==> config.mk <==
export PLATFORM = asap7
export DESIGN_NAME = seg_scan_ctrl
export DESIGN_NICKNAME = d
export VERILOG_FILES = /design/src/rtl/seg_scan_ctrl.sv
export SDC_FILE = /design/constraint.sdc
export NUM_CORES = 1
export LEC_CHECK = 0
export BUFFER_PORTS_ARGS = -buffer_cell BUFx2_ASAP7_75t_R
export CAP_MARGIN = 20
export CELL_PAD_IN_SITES_DETAIL_PLACEMENT = 1
export CELL_PAD_IN_SITES_GLOBAL_PLACEMENT = 2
export CORE_ASPECT_RATIO = 1.75
export CORE_MARGIN = 2
export CORE_UTILIZATION = 41
export CORNER = TC
export CTS_BUF_LIST = BUFx8_ASAP7_75t_R
export DETAILED_ROUTE_END_ITERATION = 8
export PLACE_DENSITY_LB_ADDON = 0.05
export SYNTH_ARGS = -nofsm -noshare
export SYNTH_HDL_FRONTEND = slang
export SYNTH_SLANG_ARGS = --single-unit
==> constraint.sdc <==
# times in ps, capacitances in fF
create_clock -name clk -period 470 [get_ports clk]
set_input_delay 94 -clock clk [delete_from_list [all_inputs] [get_ports clk]]
set_output_delay 94 -clock clk [all_outputs]
set_load 10 [all_outputs]
==> src/rtl/seg_scan_ctrl.sv <==
// seg_scan_ctrl: multiplexed 4-digit scan controller with a shadow/display buffer that swaps only at frame boundaries.
// Optional feature macro SEG_LEADING_ZERO_BLANK_EN: when defined, leading zero digits 3..1 are kept dark.
module seg_scan_ctrl #(
  parameter int DIV       = 50000,
  parameter int BLANK_CYC = 4
) (
  input  logic        clk,
  input  logic        rst,
  input  logic        enable,
  input  logic        load,
  input  logic [15:0] value,
  input  logic [3:0]  dp_in,
  output logic [3:0]  nib_out,
  output logic [3:0]  an_n,
  output logic        dp_n,
  output logic [1:0]  digit_idx,
  output logic        frame_done
);
  localparam int MX = DIV > BLANK_CYC ? DIV : BLANK_CYC;
  localparam int CW = MX > 1 ? $clog2(MX) : 1;
  typedef enum logic [1:0] {IDLE, GUARD, ON} state_t;
  state_t      state_q;
  logic [CW-1:0] cnt_q;
  logic [1:0]  idx_q, nxt_idx;
  logic [3:0]  an_q, nib_q, sdp_q, ddp_q, sdp_d, ddp_d;
  logic        dp_q, fd_q, pend_q, pend_d, xfer, blk;
  logic [15:0] shd_q, dsp_q, shd_d, dsp_d;
  assign nib_out    = nib_q;
  assign an_n       = an_q;
  assign dp_n       = dp_q;
  assign digit_idx  = idx_q;
  assign frame_done = fd_q;
  // A load coinciding with a transfer passes straight through because shd_d already holds it.
  always_comb begin
    shd_d   = load ? value : shd_q;
    sdp_d   = load ? dp_in : sdp_q;
    xfer    = state_q == IDLE || fd_q;
    dsp_d   = xfer ? shd_d : dsp_q;
    ddp_d   = xfer ? sdp_d : ddp_q;
    pend_d  = !xfer && (pend_q || load);
    nxt_idx = idx_q + 2'd1;
`ifdef SEG_LEADING_ZERO_BLANK_EN
    blk     = idx_q != 2'd0 && (dsp_d >> {idx_q, 2'b00}) == 16'd0;
`else
    blk     = 1'b0;
`endif
  end
  always_ff @(posedge clk) begin
    if (rst) begin
      state_q <= IDLE;
      cnt_q   <= '0;
      idx_q   <= 2'd0;
      an_q    <= 4'hF;
      dp_q    <= 1'b1;
      nib_q   <= 4'd0;
      fd_q    <= 1'b0;
      shd_q   <= 16'd0;
      dsp_q   <= 16'd0;
      sdp_q   <= 4'd0;
      ddp_q   <= 4'd0;
      pend_q  <= 1'b0;
    end else begin
      shd_q  <= shd_d;
      dsp_q  <= dsp_d;
      sdp_q  <= sdp_d;
      ddp_q  <= ddp_d;
      pend_q <= pend_d;
      fd_q   <= 1'b0;
      if (!enable) begin
        state_q <= IDLE;
        cnt_q   <= '0;
        idx_q   <= 2'd0;
        an_q    <= 4'hF;
        dp_q    <= 1'b1;
        nib_q   <= dsp_d[3:0];
      end else begin
        case (state_q)
          IDLE: begin
            state_q <= GUARD;
            cnt_q   <= '0;
            idx_q   <= 2'd0;
            an_q    <= 4'hF;
            dp_q    <= 1'b1;
            nib_q   <= dsp_d[3:0];
          end
          GUARD: begin
            nib_q <= dsp_d[{idx_q, 2'b00} +: 4];
            if (cnt_q == CW'(BLANK_CYC - 1)) begin
              state_q <= ON;
              cnt_q   <= '0;
              an_q    <= blk ? 4'hF : ~(4'b0001 << idx_q);
              dp_q    <= blk | ~ddp_d[idx_q];
            end else begin
              cnt_q <= cnt_q + 1'b1;
            end
          end
          default: begin
            if (cnt_q == CW'(DIV - 1)) begin
              state_q <= GUARD;
              cnt_q   <= '0;
              idx_q   <= nxt_idx;
              an_q    <= 4'hF;
              dp_q    <= 1'b1;
              nib_q   <= dsp_d[{nxt_idx, 2'b00} +: 4];
            end else begin
              cnt_q <= cnt_q + 1'b1;
              fd_q  <= idx_q == 2'd3 && cnt_q == CW'(DIV - 2);
            end
          end
        endcase
      end
    end
  end
endmodule

==> results.py, run 1 <==
metrics = {
    "status": {
        "status": "completed",
    },
    "timing": {
        "worst_pin_slew_ps": 143,
        "rsz0062_at_grt": "false",
        "finalSetupTns_ps": 0,
        "drv_slew": 0,
        "relSlewSlack_pct": 55.4,
        "timing.fmax_mhz": 2700,
        "finalClockSkew_ps": 3.18,
        "setup_viol": 0,
        "timing.final.ws_setup_ps": 99.6,
        "min_period_ps": 370,
        "hold_viol": 0,
        "fin_crit_sh_pct": 78.8,
    },
    "global_route": {
        "grt.busiest_layer": "M3",
        "grt-ovfl-total": 0,
        "m4_usage_pct": 1.89,
        "grt_pass1_vias": 3415,
        "grt_use_m2_pct": 11.7,
        "grtUsagem3_pct": 13.2,
        "grt_pass1_wl_mm": 1.74,
        "grt_max_degree": 38,
        "grt.total_usage_pct": 5.99,
    },
    "clocking": {
        "postCtsSetupBuffers": 0,
        "cts.clk_slew.worst_paths_ps": 16,
        "insertion_delay_ps": 54,
        "clock_sinks": 70,
        "cts_tree": "done",
        "h-tree-depth": 3,
        "clockBufferDepth": 2,
        "cts_root_buffer": "BUFx8",
        "ctsResizeCount": 0,
        "numCtsBuffers": 9,
        "ctsHoldBuffers": 0,
    },
    "setup_path": {
        "arrival_ps": 413,
        "critPathRequiredTime_ps": 512,
        "critPathKind": "reg -> reg",
        "r2r-end": "cnt_q[15]",
        "cp-start-kind": "flop",
        "worst-r2r-setup-slack_ps": 100,
        "regToRegStartpoint": "cnt_q[0]",
        "reg2reg_depth": 6,
        "cp-end-kind": "flop",
        "path_max_fanout": 8,
    },
    "finish": {
        "final_common_cell": "DFFHQNx1",
        "stdcell_area_um2": 57.6,
        "n_antenna_cell": 0,
        "n_fill_cell": 825,
        "layout-drive-gt1-share_pct": 30.3,
        "utilization_pct": 47.2,
        "syn_to_final_growth_pct": 12.7,
        "final_nets": 441,
        "layout_common_cells": "DFFHQNx1, NAND2x1, AND3x1",
    },
    "detailed_routing": {
        "wl_m3_um": 598,
        "wl_m2_um": 428,
        "drc": 0,
        "routed_via_density": 6.60,
        "wl_mm": 1.12,
        "post_drt_wl_per_cell_um": 2.11,
        "dr.first_iter.drc_count": 80,
        "vias": 3499,
        "firstDrtPassIters": 2,
        "m4_length_um": 52,
        "ant_nets": 0,
    },
    "logic_synthesis": {
        "syn_inst": 389,
        "syn_area_um2": 51.1,
        "yosysWarnings": 1,
        "synthFlopType": "DFFHQNx1",
        "syn-num-nets": 413,
        "ys_types": 36,
        "synth_area_per_cell_um2": 0.131,
        "ys_seq_area_share_pct": 39.9,
        "synthArstFlopShare_pct": 0,
        "ys_seq_elements": 70,
    },
    "floorplanning": {
        "die-area_um2": 233,
        "start_util_pct": 41.9,
        "fp.coreArea_um2": 122,
        "die_y_um": 18.8,
        "rows": 54,
        "boundaryPins": 36,
        "die_x_um": 12.4,
    },
    "min_path": {
        "holdPathStages": 1,
        "hold_class": "reg -> reg",
        "min_to": "an_n[3]",
        "hold_start": "an_n[3]",
    },
    "power_and_ir_drop": {
        "peakVddDrop_v": 0.00179,
        "p_leak_nw": 47.2,
        "powerDensity_nw_per_um2": 6630,
    },
    "place": {
        "post-place-ws_ps": 98.1,
        "portBuffers": 35,
        "postPlaceCellArea_um2": 55.5,
        "finalWeightedCongestion": 0.528,
        "dpl.hpwl_um": 852,
    },
    "run": {
        "cap_viol_max_count": 0,
    },
}
[how the worst max path moves through the flow]
stage                            to      from  slack [ps]  cells after the start
after CTS                 cnt_q[15]  cnt_q[0]          99                      6
final                     cnt_q[15]  cnt_q[0]         100                      6
after global placement    cnt_q[15]  cnt_q[0]         104                      6
after global routing      cnt_q[15]  cnt_q[0]          92                      6
after detailed placement  cnt_q[15]  cnt_q[0]          98                      6
after floorplan           cnt_q[15]  cnt_q[1]         126                      7
[kinds of logic after synthesis]
logic type,Yosys count,synth area share [%]
buf+inv,46,5.31
xor+xnor,2,0.628
simple gates,177,31.5
flops,70,39.9
compound gates,94,22.6
[metal layers]
metal / part of all wire [%] / up-vias
M7: 0 / -
M6: 0 / 0
M5: 3.6 / 0
M4: 4.6 / 33
M3: 53 / 107
M2: 38 / 1942
M1: - / 1417
[worst max-delay path: stages (launching register included)]
cell and delay (ps):
DFFHQNx1 78, OR5x1 65, OR5x1 65, OR3x1 47, OR4x1 47, XOR2x2 37, AND2x4 18
[registers in the layout (all words and copies together) (netlist names), 2 cells and up]
| register | cells |
|---|---|
| dsp_q | 16 |
| state_q | 2 |
| digit_idx | 2 |
| sdp_q | 4 |
| an_n | 4 |
| shd_q | 16 |
| nib_out | 4 |
| ddp_q | 4 |
| cnt_q | 16 |
[metrics by stage]
step	hold WS (ps)	cells	power, mW
after floorplan	51.0	389	0.239
after detailed placement	53.7	514	0.248
final	53.0	530	0.382
after global routing	54.6	530	0.392
after global placement	52.7	514	0.247
after CTS	53.2	530	0.384
[synthesized netlist by cell type, drive strengths merged, types with 11 or more instances]
cell type	number	area [um^2]
AOI21	14	1.63
NOR2	28	2.45
OA211	11	1.28
BUF	23	1.71
OR3	15	1.31
AO21	16	1.40
INV	23	1.01
OR2	19	1.66
OA21	19	1.94
AND2	13	1.20
DFFHQN	70	20.4
NAND2	46	4.02
AND3	36	3.15
[power breakdown]
| part | total, mW | internal, mW | switching (mW) |
|---|---|---|---|
| clock | 0.140 | 0.0705 | 0.0691 |
| sequential | 0.189 | 0.186 | 0.00299 |
| combinational | 0.0534 | 0.0226 | 0.0307 |
[final cells by class]
cell class | instances | area, um^2 | area share [%]
clock buffers | 9 | 1.57 | 2.73
repair buffers | 40 | 2.99 | 5.19
clock inverters | 7 | 0.496 | 0.861
multi-input cells | 273 | 28.0 | 48.6
inverters | 23 | 1.01 | 1.75
well taps | 108 | 3.15 | 5.47
flip-flops and latches | 70 | 20.4 | 35.4
Power figures use the tool's default switching activity.
==> inputs of run 2 (changes only) <==
- CORE_UTILIZATION: 41 -> 37
- clock period: 470 -> 310 ps (I/O delays scaled with it)
==> run 2 against run 1 <==
Effect of this change:
- register-to-register slack got worse by 99 ps
- clock power rose by 46%
- combinational power grew 62%
- critical path depth stayed put
- largest cell class unchanged
==> results.py, run 2 (synthesis results as in run 1) <==
metrics = {
    "place": {
        "dp_cells": 554,
        "post-place-ws_ps": -8.72,
        "dpl.hpwl_um": 924,
        "portBuffers": 35,
        "finalWeightedCongestion": 0.546,
        "postPlaceCellArea_um2": 58.9,
    },
    "finish": {
        "final_common_cell": "DFFHQNx1",
        "syn_to_final_growth_pct": 19.2,
        "layout_common_cells": "DFFHQNx1, NAND2x1, BUFx3",
        "utilization_pct": 45.8,
        "top_regs": "cnt_q x16, dsp_q x16, shd_q x16",
        "final_nets": 478,
        "stdcell_area_um2": 60.9,
        "n_antenna_cell": 0,
        "fin_cells": 569,
        "layout-drive-gt1-share_pct": 35.9,
    },
    "detailed_routing": {
        "ant_nets": 0,
        "post_drt_wl_per_cell_um": 2.06,
        "drc": 0,
        "vias": 3630,
        "firstDrtPassIters": 3,
        "routed_via_density": 6.38,
        "wl_mm": 1.17,
        "dr.first_iter.drc_count": 75,
    },
    "power_and_ir_drop": {
        "internal_power_mw": 0.432,
        "power_frac_comb_pct": 14.9,
        "p_total_mw": 0.578,
        "powerDensity_nw_per_um2": 9480,
        "swShare_pct": 25.1,
        "p_sw_mw": 0.145,
        "p_leak_nw": 54.0,
        "peakVddDrop_v": 0.00212,
        "pwr-share-seq_pct": 49.6,
        "clockPowerShare_pct": 35.5,
    },
    "setup_path": {
        "critPathRequiredTime_ps": 351,
        "slowest_stage": "OR5x1",
        "critPathKind": "reg -> reg",
        "worst_path_largest_cell_delay_ps": 63,
        "worst-path-buf-inv": 0,
        "arrival_ps": 351,
        "cp-start-kind": "flop",
        "cp_top_family": "simple AND/OR/NAND/NOR gates",
        "worstPathCellList": "OR5x1 -> OR5x1 -> OR3x1 -> OR4x1 -> XOR2x2 -> AND2x4",
        "path_max_fanout": 5,
        "crit_top_cell": "OR5x1",
        "cp-end-kind": "flop",
    },
    "global_route": {
        "grt_max_degree": 38,
        "grt_pass1_vias": 3725,
        "grt-ovfl-total": 0,
        "grt_pass1_wl_mm": 1.85,
        "grt.total_usage_pct": 5.71,
    },
    "timing": {
        "relSlewSlack_pct": 46.5,
        "finalClockSkew_ps": 2.94,
        "rsz0062_at_grt": "true",
        "hold_viol": 0,
        "setup_viol": 0,
        "drv_slew": 0,
        "worst_pin_slew_ps": 171,
        "fin_crit_sh_pct": 99.8,
        "hold_slack_ps": 32.1,
        "timing.fmax_mhz": 3230,
        "finalSetupTns_ps": 0,
        "timing.final.ws_setup_ps": 0.610,
        "min_period_ps": 309,
    },
    "clocking": {
        "h-tree-depth": 3,
        "cts.clk_slew.worst_paths_ps": 15,
        "cts_tree": "done",
        "cts_root_buffer": "BUFx8",
        "clock_sinks": 70,
        "numCtsBuffers": 9,
        "clockBufferDepth": 2,
        "insertion_delay_ps": 53,
    },
    "floorplanning": {
        "fp.coreArea_um2": 133,
        "die_y_um": 19.5,
        "boundaryPins": 36,
        "start_util_pct": 38.4,
        "die_x_um": 12.9,
        "rows": 56,
        "die-area_um2": 252,
    },
    "run": {
        "cap_viol_max_count": 0,
    },
    "status": {
        "status": "completed",
    },
    "min_path": {
        "hold_class": "in -> reg",
    },
}
## run 2: cell count changes in the layout (fill, tap and decap cells not counted), sizes merged
| cell | delta |
|---|---|
| BUF | +38 |
| INV | -3 |
## run 2: path summary, 6_finish.rpt
kind                            cells after the start   endpoint  startpoint  slack [ps]
worst min-delay path                                3   shd_q[4]    value[4]          32
worst max-delay path                                6  cnt_q[15]    cnt_q[4]         0.6
worst min register to register                      1    an_n[3]     an_n[3]          54
worst max register to register                      6  cnt_q[15]    cnt_q[4]         0.6
## run 2: worst register-to-register path, stage delays in order, from the launching register on
cell and delay (ps):
DFFHQNx1 53, OR5x1 63, OR5x1 50, OR3x1 37, OR4x1 41, XOR2x2 36
AND2x4 18
## run 2: power by group through the flow
stage | registers [mW] | logic (mW) | clock network [mW]
3_5_place_dp | 0.295 | 0.0865 | 0
6_report | 0.286 | 0.0863 | 0.205
5_1_grt | 0.287 | 0.0908 | 0.216
3_3_place_gp | 0.294 | 0.0861 | 0
4_1_cts | 0.287 | 0.0870 | 0.208
2_1_floorplan | 0.294 | 0.0683 | 0
## run 2: layer usage
metal  track usage (%)  wire length (um)
M7                   0                 0
M6                   0                 0
M5                1.75                33
M4                1.35                47
M3                13.6               659
M2                10.6               432
## run 2: what timing repair did
| item | in CTS | in global routing |
|---|---|---|
| setup buffers | 0 | 1 |
| endpoints found under the setup margin | 2 | 2 |
| hold buffers | 0 | 0 |
| cloned | 0 | 0 |
| resized for setup | 0 | 0 |
| pin swaps | 3 | 1 |
## run 2: cell type report
class,count,area (um^2)
fillers,875,72.2
multi-input cells,273,28.0
flip-flops and latches,70,20.4
repair buffers,77,6.28
well taps,112,3.27
clock buffers,10,1.75
inverters,23,1.04
clock inverters,4,0.204
